<file path="src/rtl/pipe_stage_buf_pkg.sv">
// Shared types and widths for the generic pipeline stage register.
package pipe_pkg;

  // Occupancy of a stage: EMPTY holds nothing, ONE holds the output entry,
  // TWO also holds a younger entry in the skid slot.
  typedef enum logic [1:0] {
    EMPTY = 2'd0,
    ONE   = 2'd1,
    TWO   = 2'd2
  } pipe_state_e;

  localparam int OCC_W = 2;

  // Standard stage bundle widths so every stage instance agrees on them.
  localparam int IF_ID_CTRL_W  = 4;
  localparam int IF_ID_DATA_W  = 64;
  localparam int ID_EX_CTRL_W  = 16;
  localparam int ID_EX_DATA_W  = 165;
  localparam int EX_MEM_CTRL_W = 12;
  localparam int EX_MEM_DATA_W = 106;
  localparam int MEM_WB_CTRL_W = 6;
  localparam int MEM_WB_DATA_W = 69;

  typedef logic [IF_ID_CTRL_W-1:0]  if_id_ctrl_t;
  typedef logic [IF_ID_DATA_W-1:0]  if_id_data_t;
  typedef logic [ID_EX_CTRL_W-1:0]  id_ex_ctrl_t;
  typedef logic [ID_EX_DATA_W-1:0]  id_ex_data_t;
  typedef logic [EX_MEM_CTRL_W-1:0] ex_mem_ctrl_t;
  typedef logic [EX_MEM_DATA_W-1:0] ex_mem_data_t;
  typedef logic [MEM_WB_CTRL_W-1:0] mem_wb_ctrl_t;
  typedef logic [MEM_WB_DATA_W-1:0] mem_wb_data_t;

  // Number of entries held in a given state.
  function automatic logic [OCC_W-1:0] occ_of(input pipe_state_e s);
    logic [OCC_W-1:0] occ;
    case (s)
      ONE:     occ = 2'd1;
      TWO:     occ = 2'd2;
      default: occ = 2'd0;
    endcase
    return occ;
  endfunction

endpackage

</file>
<file path="src/rtl/pipe_stage_buf_slot.sv">
// One register entry of a pipeline stage: valid flag, control and data.
// Clear wins over load; control is always zero while the entry is invalid.
module pipe_slot #(
  parameter int CTRL_W = 16,
  parameter int DATA_W = 165
) (
  input  logic              i_clk,
  input  logic              i_rst,
  input  logic              i_load,
  input  logic              i_clr,
  input  logic              i_clr_data,
  input  logic [CTRL_W-1:0] i_ctrl,
  input  logic [DATA_W-1:0] i_data,
  output logic              o_vld,
  output logic [CTRL_W-1:0] o_ctrl,
  output logic [DATA_W-1:0] o_data
);

  logic              vld_q,  vld_d;
  logic [CTRL_W-1:0] ctrl_q, ctrl_d;
  logic [DATA_W-1:0] data_q, data_d;

  // Next entry: invalidate (optionally wiping data), load a new entry, or hold.
  always_comb begin
    vld_d  = vld_q;
    ctrl_d = ctrl_q;
    data_d = data_q;
    if (i_clr) begin
      vld_d  = 1'b0;
      ctrl_d = '0;
      if (i_clr_data) begin
        data_d = '0;
      end
    end else if (i_load) begin
      vld_d  = 1'b1;
      ctrl_d = i_ctrl;
      data_d = i_data;
    end
  end

  // Entry storage; reset clears everything including data.
  always_ff @(posedge i_clk) begin
    if (i_rst) begin
      vld_q  <= 1'b0;
      ctrl_q <= '0;
      data_q <= '0;
    end else begin
      vld_q  <= vld_d;
      ctrl_q <= ctrl_d;
      data_q <= data_d;
    end
  end

  assign o_vld  = vld_q;
  assign o_ctrl = ctrl_q;
  assign o_data = data_q;

endmodule

</file>
<file path="src/rtl/pipe_stage_buf.sv">
// Generic pipeline stage register with valid/ready handshake, stall, flush
// and an optional 2-entry skid buffer that registers the upstream ready.
// The main slot always drives the output; the skid slot holds the younger entry.
module pipe_stage_buf
  import pipe_pkg::*;
#(
  parameter int CTRL_W   = 16,
  parameter int DATA_W   = 165,
  parameter int SKID_EN  = 1,
  parameter int CLR_DATA = 1
) (
  input  logic              i_clk,
  input  logic              i_rst,
  input  logic              i_flush,
  input  logic              i_up_vld,
  output logic              o_up_rdy,
  input  logic [CTRL_W-1:0] i_up_ctrl,
  input  logic [DATA_W-1:0] i_up_data,
  output logic              o_dn_vld,
  input  logic              i_dn_rdy,
  output logic [CTRL_W-1:0] o_dn_ctrl,
  output logic [DATA_W-1:0] o_dn_data,
  output logic [OCC_W-1:0]  o_occ
);

  pipe_state_e state_q, state_d;
  logic        up_rdy_q;

  logic        up_xfer;
  logic        dn_xfer;
  logic        rdy_comb;
  logic        flush_clr_data;

  logic        main_load;
  logic        main_clr;
  logic        main_sel_skid;
  logic        skid_load;
  logic        skid_clr;

  logic              main_vld;
  logic [CTRL_W-1:0] main_ctrl;
  logic [DATA_W-1:0] main_data;
  logic              skid_vld;
  logic [CTRL_W-1:0] skid_ctrl;
  logic [DATA_W-1:0] skid_data;

  assign rdy_comb       = (state_q == EMPTY) | i_dn_rdy;
  assign o_up_rdy       = ~i_rst & ((SKID_EN != 0) ? up_rdy_q : rdy_comb);
  assign up_xfer        = i_up_vld & o_up_rdy;
  assign dn_xfer        = main_vld & i_dn_rdy;
  assign flush_clr_data = i_flush && (CLR_DATA != 0);

  // Next state and slot controls; flush overrides any transfer into the stage.
  always_comb begin
    state_d       = state_q;
    main_load     = 1'b0;
    main_clr      = 1'b0;
    main_sel_skid = 1'b0;
    skid_load     = 1'b0;
    skid_clr      = 1'b0;
    case (state_q)
      EMPTY: begin
        if (up_xfer) begin
          main_load = 1'b1;
          state_d   = ONE;
        end
      end
      ONE: begin
        if (up_xfer && dn_xfer) begin
          main_load = 1'b1;
        end else if (up_xfer && (SKID_EN != 0)) begin
          skid_load = 1'b1;
          state_d   = TWO;
        end else if (dn_xfer) begin
          main_clr = 1'b1;
          state_d  = EMPTY;
        end
      end
      TWO: begin
        if (i_dn_rdy) begin
          main_load     = 1'b1;
          main_sel_skid = 1'b1;
          skid_clr      = 1'b1;
          state_d       = ONE;
        end
      end
      default: begin
        state_d = EMPTY;
      end
    endcase
    if (i_flush) begin
      state_d   = EMPTY;
      main_load = 1'b0;
      skid_load = 1'b0;
      main_clr  = 1'b1;
      skid_clr  = 1'b1;
    end
  end

  // State register plus the registered upstream ready used in skid mode.
  always_ff @(posedge i_clk) begin
    if (i_rst) begin
      state_q  <= EMPTY;
      up_rdy_q <= 1'b1;
    end else begin
      state_q  <= state_d;
      up_rdy_q <= (state_d != TWO);
    end
  end

  pipe_slot #(
    .CTRL_W (CTRL_W),
    .DATA_W (DATA_W)
  ) u_main (
    .i_clk      (i_clk),
    .i_rst      (i_rst),
    .i_load     (main_load),
    .i_clr      (main_clr),
    .i_clr_data (flush_clr_data),
    .i_ctrl     (main_sel_skid ? skid_ctrl : i_up_ctrl),
    .i_data     (main_sel_skid ? skid_data : i_up_data),
    .o_vld      (main_vld),
    .o_ctrl     (main_ctrl),
    .o_data     (main_data)
  );

  if (SKID_EN != 0) begin : g_skid
    pipe_slot #(
      .CTRL_W (CTRL_W),
      .DATA_W (DATA_W)
    ) u_skid (
      .i_clk      (i_clk),
      .i_rst      (i_rst),
      .i_load     (skid_load),
      .i_clr      (skid_clr),
      .i_clr_data (flush_clr_data),
      .i_ctrl     (i_up_ctrl),
      .i_data     (i_up_data),
      .o_vld      (skid_vld),
      .o_ctrl     (skid_ctrl),
      .o_data     (skid_data)
    );
  end else begin : g_no_skid
    logic unused_skid_ctrl;
    assign unused_skid_ctrl = ^{skid_load, skid_clr, skid_vld};
    assign skid_vld  = 1'b0;
    assign skid_ctrl = '0;
    assign skid_data = '0;
  end

  assign o_dn_vld  = main_vld;
  assign o_dn_ctrl = main_vld ? main_ctrl : '0;
  assign o_dn_data = main_data;
  assign o_occ     = occ_of(state_q);

endmodule

</file>
<file path="config.mk">
export PLATFORM = asap7
export DESIGN_NAME = pipe_stage_buf
export DESIGN_NICKNAME = d
export VERILOG_FILES = /design/src/rtl/pipe_stage_buf_pkg.sv /design/src/rtl/pipe_stage_buf_slot.sv /design/src/rtl/pipe_stage_buf.sv
export SDC_FILE = /design/constraint.sdc
export NUM_CORES = 1
export LEC_CHECK = 0
export BUFFER_PORTS_ARGS = -buffer_cell BUFx2_ASAP7_75t_R
export CORE_MARGIN = 1
export CORE_UTILIZATION = 45
export CORNER = BC
export DETAILED_ROUTE_END_ITERATION = 10
export HOLD_SLACK_MARGIN = 5.0
export PLACE_DENSITY_LB_ADDON = 0.3
export REMOVE_ABC_BUFFERS = 1
export SLEW_MARGIN = 20
export SYNTH_ARGS = -nofsm -noshare
export SYNTH_HDL_FRONTEND = slang
export SYNTH_SLANG_ARGS = --single-unit
</file>
<file path="constraint.sdc">
# times in ps, capacitances in fF
create_clock -name i_clk -period 230 [get_ports i_clk]
set_clock_uncertainty 5 [all_clocks]
set_input_delay 0 -clock i_clk [delete_from_list [all_inputs] [get_ports i_clk]]
set_output_delay 0 -clock i_clk [all_outputs]
set_load 1 [all_outputs]
</file>
* Yosys cells after proc, flatten, opt, wreduce, memory -nomap -nowiden
Cells that the tools add are included.
Word-level totals: flip-flop bits (word level) 366, word-level logic and storage cells 55, bits in read-only memories 0, memories kept 0, bits in latches 0, RAM bits 0, bits of input ports 186
Cells by class: mux-type cells 31, bitwise logic cells 4, add/subtract/negate cells 0, divide/modulo/power cells 0, equality and inequality tests 5, $mul 0, reduce and logical (&&, ||, !) cells 8, magnitude comparators 0, shift operators 0
Operators by type and width (number):
- two-way mux 165 bit | 6
- two-way mux 16 bit | 2
- two-way mux 1 bit | 14
- two-way mux 2 bit | 6
- inequality test 2 bit (second input constant) | 3
- case mux 2 bit (3 select lines) | 1
- case mux 2 bit (2 select lines) | 1
- AND reduction 2 bit | 2
- nonzero test 2 bit | 2
- OR reduction 2 bit | 2
- bitwise AND 1 bit | 3
- case mux 1 bit (3 select lines) | 1
- == test 2 x 1 -> 1 bit (second input constant) | 1
- == test 2 bit (second input constant) | 1
- logical NOT 2 bit | 1
- logical AND 1 bit | 1
- NOT 1 bit | 1

* Depth between registers and ports, before layout
Gate-level depths: netlist of the first run.
word-level depth 9, depth in mapped cells 9

* Modules after synthesis
A second synthesis of the first run with hierarchy kept.
Unflattened totals: cell total of the unflattened synthesis 2072, area, all modules 255.281 um^2
Modules (own cells, without submodules):
- pipe_slot | cells each 810, area each 105.399 um^2, instances 2
- pipe_stage_buf | cells each 452, area each 44.484 um^2, instances 1

* Worst setup path before layout of the first run
No wires, ideal clock.
kind flip-flop to flip-flop, start point reg state_q[1], end point reg u_main.data_q[100], in the netlist u_main.o_data[100], arrival time 184.6 ps, data required time 211.3 ps, slack 26.7 ps, buffers on the path 4, cell stages (with the launch flop) 8, period minus slack after synthesis 203.3 ps, library setup time 13.7 ps, cells stage by stage DFFHQNx1 > BUFx2 > OR2x2 > BUFx2 > BUFx3 > BUFx2 > OA21x2 > OAI22x1
Between the ends: longest elaborated chain between the ends 5, elaborated cells on any way between the ends 14
RTL lines:
- start, declared | RTL line pipe_stage_buf.sv:26 | pipe_state_e state_q, state_d;
- start signal, assigned | RTL line pipe_stage_buf.sv:106 | state_q <= state_d;
- == test 2 bit (tied with other cells) | RTL line pipe_stage_buf.sv:61 | case (state_q)
- case mux 1 bit (3 select lines) / two-way mux 1 bit (equally long branches) | RTL line pipe_stage_buf.sv:61
- two-way mux 1 bit / two-way mux 165 bit (equally long branches) | RTL line pipe_stage_buf.sv:91, pipe_stage_buf.sv:121
- nonzero test 2 bit (no source line) (tied with other cells)
- AND reduction 2 bit (no source line) / two-way mux 165 bit (equally long branches)
- end signal, assigned | RTL line pipe_stage_buf_slot.sv:50 | data_q <= data_d;
- end, declared | RTL line pipe_stage_buf_slot.sv:21 | logic [DATA_W-1:0] data_q, data_d;
Several ways; a longest one is shown, not always the timed one. The select of a mux whose other input is x is not followed. A chain may end at the register's enable or synchronous reset.

* Worst setup path in the final report of the first run
start point reg state_q[1], end point reg u_main.ctrl_q[14], in the netlist u_main.o_ctrl[14]
Between the ends: longest elaborated chain between the ends 4, elaborated cells on any way between the ends 10
RTL lines:
- == test 2 x 1 -> 1 bit | RTL line pipe_stage_buf.sv:61
- two-way mux 1 bit | RTL line pipe_stage_buf.sv:61
- two-way mux 1 bit | RTL line pipe_stage_buf.sv:91 | if (i_flush) begin
- OR reduction 2 bit (no source line)
- end signal, assigned | RTL line pipe_stage_buf_slot.sv:49 | ctrl_q <= ctrl_d;
- end, declared | RTL line pipe_stage_buf_slot.sv:20 | logic [CTRL_W-1:0] ctrl_q, ctrl_d;
Several ways; a longest one is shown, not always the timed one.

==> flow_metrics.tcl, run 1 <==
set metrics [dict create \
    wl_m3_mm 3.740 \
    switching_share 0.2432 \
    cts_buffer_depth 3 \
    crit_type "reg2reg" \
    irDropWorstVdd_mv 6.462 \
    grt_usage 0.1114 \
    synth_flop_cell "DFFHQNx1" \
    crit_path_top_delay_cell "DFFHQNx2" \
    first_iter_violations 360 \
    multi_input_area_sq_um 112.6 \
    cap_violations 0 \
    slew_headroom 0.4982 \
    drc 0 \
    worst_slack_ps -21.37 \
    ff2ff_path_depth 7 \
    finalCritPeriodShare 1.093 \
    synth_cell_types 28 \
    p_seq_frac 0.461 \
    cp.arrival_ps 301 \
    clk_latency_ps 70 \
    final_cells 3295 \
    seqCellArea_sq_um 106.8 \
    place_congestion 0.5538 \
    clock_power_share 0.377 \
    cp-end-kind "flip-flop" \
    layout-drive-gt1-share 0.6019 \
    synth_cells 1768 \
    cts.sinks 366 \
    path_clk_slew_ps 16 \
    initial_utilization 0.4572 \
    wire_per_inst_um 2.198 \
    cts_max_level 1 \
    final-setup-viol-count 23 \
    whs_ps -41.04 \
    power_density_mw_per_mm2 15040 \
    grt_pass1_wl_mm 9.484 \
    period_minus_slack_ps 251.4 \
    dp_cells 2245 \
    nFillCells 2067 \
    row_count 85 \
    synthToLayoutAreaGrowth_pct 46.09 \
    crit_buf_inv 3 \
    yosys.area.top_type "DFFHQNx1" \
    worst_pin_slew_ps 160.6 \
    min_to "g_skid.u_skid.o_data[119]" \
    root_buffer "BUFx8" \
    via_count 22609 \
    postRouteAntennaNets 0 \
    path_max_fanout 60 \
    overflow 0 \
    drv_slew 0 \
    wl_m4_um 741 \
    hpwl_mm 3.874 \
    hold_viol_final 62 \
    wl_m2_mm 2.447 \
    crit_family "buffers and inverters" \
    grt_start_max_net_pins 121 \
    avgSynthCellArea_sq_um 0.1378 \
    r2r_end "u_main.o_ctrl[14]" \
    ys_ff_latch 366 \
    cp.depth 7 \
    violations "hold timing, setup timing" \
    cts_buffers 20 \
    fin_nets 3298 \
    power_mw 5.352 \
    worstPathCellList "BUFx6f > NOR2x2 > BUFx16f > AOI21x1 > BUFx6f > OR3x1 > AOI21x1" \
    yosys_warnings 1 \
    firstDrtPassIters 4 \
    syn-cell-area_sq_um 243.6 \
    insertedDiodeCount 0 \
    fmax_mhz 3978 \
    worstReg2RegStart "state_q[1]" \
    synth_area_leaders "DFFHQNx1 44%, OAI22x1 17%, OA21x2 7.0%" \
    slowest_delay_ps 49 \
    status "finished, violations left" \
    die_area_sq_um 638.5 \
    die_y_um 25.27 \
    fp.coreArea_sq_um 532.9 \
    fp.dieW_um 25.27 \
    r2r_setup_slack_ps -21 \
    grt_pass1_vias 18357 \
    start_kind "flip-flop" \
    combPwrFrac 0.162 \
    ys_seq_area_frac 0.4381 \
    synthArstFlopShare 0 \
    worstPathRequired_ps 279 \
    hp-start "i_up_data[119]" \
    p_sw_mw 1.301 \
    hold_path_depth 4 \
    internal_power_mw 4.050 \
    leakage_nw 224.7 \
    min_path_type "in2reg" \
    cts_tree "built" \
    vias_per_cell 6.862 \
    synth_top_cell_area_share 0.4381 \
    port-buffer-count 370 \
    routed_wl_mm 7.243 \
    ios 371 \
]
==> stage by stage <==
| stage | cell area (sq um) | TNS [ps] | utilization | worst slack (ps) |
|---|---|---|---|---|
| floorplan | 228.5 | -183370 | - | -645.7 |
| global placement | 271.5 | 0 | 0.5094 | 2.747 |
| detailed placement | 271.5 | 0 | 0.5094 | 1.268 |
| CTS | 314.2 | 0 | 0.5896 | 0.6158 |
| global route | 355.9 | -145.7 | 0.6679 | -11.30 |
| finish | 355.9 | -349.4 | 0.6679 | -21.37 |
==> flip-flops by register name, summed over array words and instances, names as in the netlist <==
name,flops
g_skid.u_skid.o_data,165
up_rdy_q,1
u_main.o_ctrl,16
g_skid.u_skid.o_ctrl,16
state_q,2
u_main.o_data,165
u_main.o_vld,1
==> cells in the final DEF, fill, tap and decap left out, types with 3 or more instances in the layout <==
cell type	Yosys	routed
OR2x2	46	45
AO21x1	36	35
NAND2x1	140	140
OR3x1	103	103
BUFx16f	0	19
BUFx3	38	49
BUFx24	0	5
BUFx6f	9	42
BUFx2	85	1381
AOI21x1	61	61
DFFHQNx1	366	364
OAI22x1	286	286
OA21x2	167	167
OA211x2	17	17
INVx1	215	214
BUFx8	0	3
BUFx12	0	3
INVx5	0	3
AND2x2	126	125
NOR2x1	37	36
==> kinds of logic after synthesis <==
group / synth area share
buffers and inverters: 0.1009
flip-flops: 0.4381
AO/OA/AOI/OAI: 0.2946
AND/OR/NAND/NOR: 0.1665
==> tightest hold or removal path, stage by stage <==
cell,delay (ps)
BUFx2,13
NAND2x1,13
OAI22x1,7
AND2x2,13
==> layout make-up <==
cell class / count / share of cell area
Sequential cell: 366 / 0.2999
Clock buffer: 32 / 0.02552
Tap cell: 170 / 0.01393
Timing Repair Buffer: 1477 / 0.3169
Inverter: 216 / 0.02663
Clock inverter: 3 / 0.0008603
Multi-Input combinational cell: 1031 / 0.3163
==> cells in the mapped netlist (36+ instances only) <==
cell and n:
OA21x2 167, BUFx2 85, DFFHQNx1 366, INVx1 215, OR2x2 46, AOI21x1 61, BUFx3 38, OAI22x1 286
AO21x1 36, OR3x1 103, NAND2x1 140, NOR2x1 37, AND2x2 126
==> layer usage <==
layer | track usage | vias to the layer above | share of wire
M2 | 0.2583 | 11988 | 0.34
M3 | 0.2292 | 1679 | 0.52
M7 | 0 | - | 0.00041
M6 | 0 | 2 | 0
M5 | 0.02546 | 2 | 0.043
M1 | - | 8619 | -
M4 | 0.02884 | 319 | 0.10
==> power groups by stage <==
stage          logic [mW]  clock network (mW)  registers [mW]
2_1_floorplan       0.350                   0            2.55
3_3_place_gp        0.514                   0            2.55
3_5_place_dp        0.515                   0            2.55
4_1_cts             0.648                2.03            2.47
5_1_grt             0.893                2.09            2.47
6_report            0.867                2.02            2.47
==> worst max path at each step <==
stage,startpoint,slack (ps),endpoint
after floorplan,state_q[1],-646,u_main.o_data[119]
after detailed placement,state_q[1],1,u_main.o_vld
after global routing,state_q[1],-11,u_main.o_ctrl[5]
after CTS,state_q[1],0.6,u_main.o_ctrl[5]
final,state_q[1],-21,u_main.o_ctrl[14]
after global placement,state_q[1],3,u_main.o_vld
==> timing repair <==
| action | in CTS | in global routing |
|---|---|---|
| setup endpoints to repair | 0 | 103 |
| resized for setup | 0 | 10 |
| hold buffers | 457 | 551 |
| setup buffers | 0 | 5 |
| hold endpoints to repair | 366 | 276 |
(Power assumes the default switching activity.)
==> inputs of run 2 (changes only) <==
--- a/config.mk
+++ b/config.mk
@@ -11,7 +11,7 @@
 export CORNER = BC
 export DETAILED_ROUTE_END_ITERATION = 10
 export HOLD_SLACK_MARGIN = 5.0
-export PLACE_DENSITY_LB_ADDON = 0.3
+export PLACE_DENSITY_LB_ADDON = 0.1
 export REMOVE_ABC_BUFFERS = 1
 export SLEW_MARGIN = 20
 export SYNTH_ARGS = -nofsm -noshare
==> run 2 against run 1 <==
- the run ends with hold timing unresolved
- die area did not move
- combinational power is 2.8% higher
- sequential power is essentially flat
- flip-flop and latch count is the same
- first-iteration DRC count shrank 8.1%
- final cell count increased by 0.21%
- wire length down 2.2%
- global-route usage about the same
- critical path depth stayed put
- utilization hardly changed
- clock power decreased by 8%
- clock-buffer cell count down 3
- largest cell class unchanged
==> flow_metrics.tcl, run 2 (synthesized netlist as in run 1, its figures left out) <==
set metrics [dict create \
    fmax_mhz 4395 \
    ff2ff_path_depth 7 \
    layout_common_cells "1379 x BUFx2, 364 x DFFHQNx1, 286 x OAI22x1" \
    grt_usage 0.1113 \
    hpwl_mm 4.025 \
    min_path_type "in2reg" \
    die_area_sq_um 638.5 \
    port-buffer-count 370 \
    cts_tree "built" \
    period_minus_slack_ps 227.5 \
    cp.arrival_ps 282 \
    fin_nets 3305 \
    postRouteAntennaNets 0 \
    drv_slew 0 \
    vias_per_cell 6.711 \
    hold_viol_final 9 \
    path_max_fanout 9 \
    ios 371 \
    initial_utilization 0.4572 \
    worstReg2RegStart "state_q[1]" \
    fin_area_sq_um 355.7 \
    worst_pin_slew_ps 248.0 \
    slew_headroom 0.2249 \
    clk_latency_ps 72 \
    r2r_setup_slack_ps 2 \
    firstDrtPassIters 4 \
    worstPathRequired_ps 285 \
    cts.sinks 366 \
    irDropWorstVdd_mv 6.956 \
    place_congestion 0.5579 \
    tns_ps 0 \
    power_density_mw_per_mm2 14640 \
    final_common_cell "BUFx2" \
    cts_buffer_depth 3 \
    worst_slack_ps 2.456 \
    hold_path_depth 7 \
    leakage_nw 222.3 \
    cp-end-kind "flip-flop" \
    crit_type "reg2reg" \
    whs_ps -11.10 \
    first_iter_violations 331 \
    grt_pass1_wl_mm 9.413 \
    finalCritPeriodShare 0.9893 \
    grt_start_max_net_pins 77 \
    r2r_end "g_skid.u_skid.o_data[79]" \
    drc 0 \
    fp.dieW_um 25.27 \
    die_y_um 25.27 \
    routed_wl_mm 7.086 \
    cts_buffers 20 \
    path_clk_slew_ps 22 \
    overflow 0 \
    start_kind "flip-flop" \
    layout-drive-gt1-share 0.6028 \
    dpl_cell_area_sq_um 271.5 \
    violations "hold timing" \
    via_count 22160 \
    cap_violations 0 \
    cts_max_level 1 \
    root_buffer "BUFx8" \
    insertedDiodeCount 0 \
    grt_pass1_vias 18058 \
    synthToLayoutAreaGrowth_pct 46.00 \
    dp_slack_ps 7.332 \
    final-setup-viol-count 0 \
    wire_per_inst_um 2.146 \
    min_to "u_main.o_data[28]" \
    status "finished, violations left" \
    hp-start "i_up_data[28]" \
    row_count 85 \
    fp.coreArea_sq_um 532.9 \
]
[run 2: layer usage]
| layer | vias up | global-route usage | routed length (um) |
|---|---|---|---|
| M5 | 2 | 0.02671 | 307 |
| M4 | 279 | 0.02660 | 672 |
| M7 | - | 0 | 5 |
| M3 | 1428 | 0.2236 | 3590 |
| M2 | 11815 | 0.2651 | 2509 |
| M6 | 2 | 0 | 0 |
| M1 | 8634 | - | - |
[run 2: timing repair]
action / 4_1_cts / 5_1_grt
setup buffers: 0 / 17
hold endpoints to repair: 366 / 268
hold buffers: 456 / 551
endpoints found under the setup margin: 0 / 195
resized for setup: 0 / 11
[run 2: area by class of cell]
class / count / area (sq um)
well taps: 170 / 4.957
clock buffers: 29 / 7.815
inverters: 216 / 9.477
fillers: 2416 / 177.2
clock inverters: 6 / 0.5249
flip-flops and latches: 366 / 106.8
repair buffers: 1483 / 113.5
multi-input cells: 1032 / 112.7
[run 2: how the worst max path moves through the flow]
| stage | slack [ps] | to | startpoint | cells past startpoint |
|---|---|---|---|---|
| after CTS | 0.5 | u_main.o_data[145] | state_q[1] | 5 |
| after detailed placement | 7 | u_main.o_data[119] | state_q[1] | 6 |
| after floorplan | -646 | u_main.o_data[119] | state_q[1] | 4 |
| final | 2 | g_skid.u_skid.o_data[79] | state_q[1] | 7 |
| after global placement | 9 | u_main.o_data[119] | state_q[1] | 6 |
| after global routing | -3 | g_skid.u_skid.o_data[16] | up_rdy_q | 8 |
[run 2: critical path, stage by stage, from the launching register on]
cell and delay, ps:
DFFHQNx2 57, AND2x2 27, AO21x2 30, BUFx6f 21, BUFx3 22, OAI22x1 12
BUFx2 16, AND2x2 14
[run 2: where the power goes]
group	total [mW]	internal, mW	leakage (nW)	switching, mW
Combinational	0.891	0.501	154	0.390
Sequential	2.47	2.44	60.3	0.0265
Clock	1.85	0.969	8.12	0.881
[run 2: stage by stage]
step           std cells  hold slack [ps]  power (mW)    util
3_5_place_dp        2241            19.50       3.073  0.5094
3_3_place_gp        2241            19.39       3.073  0.5094
5_1_grt             3302           -10.93       5.308  0.6675
6_report            3302           -11.10       5.207  0.6675
4_1_cts             2732           -48.76       5.009  0.5875
2_1_floorplan       1613           -10.27       2.899       -
==> inputs of run 3 (changes only) <==
--- a/config.mk
+++ b/config.mk
@@ -11,6 +11,7 @@
 export CORNER = BC
 export DETAILED_ROUTE_END_ITERATION = 10
 export HOLD_SLACK_MARGIN = 5.0
+export MAX_ROUTING_LAYER = M5
 export PLACE_DENSITY_LB_ADDON = 0.1
 export REMOVE_ABC_BUFFERS = 1
 export SLEW_MARGIN = 20
==> constraint.sdc (replaced) <==
# times in ps, capacitances in fF
create_clock -name i_clk -period 230 [get_ports i_clk]
set_clock_uncertainty 5 [all_clocks]
set_input_delay 69 -clock i_clk [delete_from_list [all_inputs] [get_ports i_clk]]
set_output_delay 69 -clock i_clk [all_outputs]
set_load 1 [all_outputs]
==> run 3 against run 2 <==
- the run ends with setup timing unresolved
- sequential power about the same
- power decreased by 6.3%
- final area decreased by 19%
- highest routed layer is now M5
- final cell count decreased by 29%
- utilization decreased by 13 points
- maximum frequency decreased by 6.5%
- largest cell class is now multi-input gates
- critical endpoint is now o_dn_ctrl[6]
- non-clock buffer count decreased by 964
- wire length decreased by 20%
==> flow_metrics.tcl, run 3 (synthesized netlist as in run 1, its figures left out) <==
set metrics [dict create \
    drv_slew 0 \
    tns_ps -210.6 \
    cts_buffers 20 \
    layout_common_cells "363 x DFFHQNx1, 357 x BUFx2, 286 x OAI22x1" \
    startpoint "u_main.o_vld" \
    cts_max_level 1 \
    cts.sinks 366 \
    routed_wl_mm 5.648 \
    hpwl_mm 4.140 \
    insertedDiodeCount 0 \
    drc 0 \
    die_area_sq_um 638.5 \
    vias_per_cell 7.297 \
    start_kind "flip-flop" \
    postRouteAntennaNets 0 \
    leakage_nw 181.7 \
    overflow 0 \
    wire_per_inst_um 2.418 \
    nFillCells 2769 \
    fp.dieW_um 25.27 \
    grt_use_m2 0.2594 \
    path_clk_slew_ps 14 \
    cp-end-kind "output port" \
    rsz0062_at_grt "yes" \
    grt_start_max_net_pins 73 \
    fmax_mhz 4111 \
    cap_violations 0 \
    use_m3 0.1973 \
    port-buffer-count 370 \
    fp.coreArea_sq_um 532.9 \
    layout-drive-gt1-share 0.4298 \
    irDropWorstVdd_mv 6.245 \
    p_sw_mw 1.189 \
    worstPathRequired_ps 156 \
    firstDrtPassIters 4 \
    crit_path_top_delay_cell "DFFHQNx2" \
    worstPathCellList "BUFx6f > NOR2x1 > BUFx3" \
    grt_usage 0.1342 \
    initial_utilization 0.4572 \
    clock_power_share 0.381 \
    slew_headroom 0.6191 \
    grt_pass1_vias 16048 \
    min_path_type "in2reg" \
    path_max_fanout 5 \
    status "finished, violations left" \
    cts_tree "built" \
    power_mw 4.878 \
    root_buffer "BUFx8" \
    clk_latency_ps 69 \
    dp_cells 2288 \
    r2r_setup_slack_ps -0.3 \
    first_iter_violations 265 \
    p_seq_frac 0.506 \
    ios 371 \
    combPwrFrac 0.113 \
    final_cells 2336 \
    period_minus_slack_ps 243.3 \
    ff2ff_path_depth 7 \
    hold_viol_final 0 \
    worstReg2RegStart "u_main.o_vld" \
    slowest_delay_ps 52 \
    worst_pin_slew_ps 121.9 \
    fin_nets 2340 \
    worst_slack_ps -13.27 \
    cts_buffer_depth 3 \
    hold_path_depth 2 \
    switching_share 0.2436 \
    final-setup-viol-count 20 \
    grt_busiest_layer "M2" \
    hp-start "i_up_ctrl[12]" \
    final_common_cell "DFFHQNx1" \
    crit_type "reg2out" \
    die_y_um 25.27 \
    row_count 85 \
    violations "setup timing" \
    internal_power_mw 3.690 \
    grt.m4_usage 0.02226 \
    place_congestion 0.6041 \
    via_count 17046 \
    finalCritPeriodShare 1.058 \
    grt_pass1_wl_mm 8.614 \
    cp.arrival_ps 169 \
    synthToLayoutAreaGrowth_pct 18.16 \
    power_density_mw_per_mm2 16950 \
]
-- run 3: changes by cell type in the layout (fill, tap and decap cells not counted), moves of 2 or more --
cell	change
BUFx4f	+6
NOR2x2	+6
AND2x2	-2
NOR2x1	-6
INVx1	-2
BUFx2	-1022
INVx5	-3
AND2x4	+2
BUFx16f	-2
BUFx3	+27
BUFx6f	+31
-- run 3: worst max-delay path, delay by kind of cell, from the launching register on --
| family | cells | cell delay, ps |
|---|---|---|
| DFF | 1 | 52 |
| buffers and inverters | 2 | 34 |
| and+or+nand+nor | 1 | 10 |
-- run 3: metrics by stage --
stage | area, sq um | utilization | setup WS (ps) | hold WS [ps]
global placement | 276.4 | 0.5187 | -21.41 | 30.09
floorplan | 228.5 | - | -645.7 | 29.35
CTS | 286.5 | 0.5376 | -17.55 | 10.66
global route | 287.9 | 0.5402 | -22.47 | 8.780
detailed placement | 276.4 | 0.5187 | -21.00 | 30.18
finish | 287.9 | 0.5402 | -13.27 | 14.95
-- run 3: metal layers --
layer	routed length [um]	part of all wire
M2	2468	0.44
M3	2544	0.45
M4	422	0.075
M5	213	0.038
M6	0	0
M7	0	0
-- run 3: cell type report --
cell class              instances  area (sq um)  area share
clock buffers                  31         8.048     0.02796
clock inverters                 3        0.5686    0.001975
multi-input cells            1031         113.0      0.3924
repair buffers                519         45.04      0.1565
well taps                     170         4.957     0.01722
inverters                     216         9.521     0.03307
flip-flops and latches        366         106.8      0.3709
-- run 3: worst paths after layout --
kind | end
max reg2reg | g_skid.u_skid.o_data[120]
min | g_skid.u_skid.o_ctrl[12]
max | o_dn_ctrl[6]
min reg2reg | u_main.o_data[135]
-- run 3: timing repair --
action | CTS | global route
endpoints found under the setup margin | 19 | 98
hold buffers | 0 | 0
endpoints found under the hold margin | 0 | 0
gates resized for setup | 37 | 18
gates cloned | 2 | 3
pin swaps | 4 | 4
setup buffers | 4 | 5
-- run 3: power groups by stage --
stage               Clock [mW]  Combinational [mW]  Sequential (mW)
floorplan                    0               0.350             2.55
global placement             0               0.545             2.55
detailed placement           0               0.544             2.55
CTS                       1.88               0.549             2.47
global route              1.94               0.577             2.47
finish                    1.86               0.553             2.47
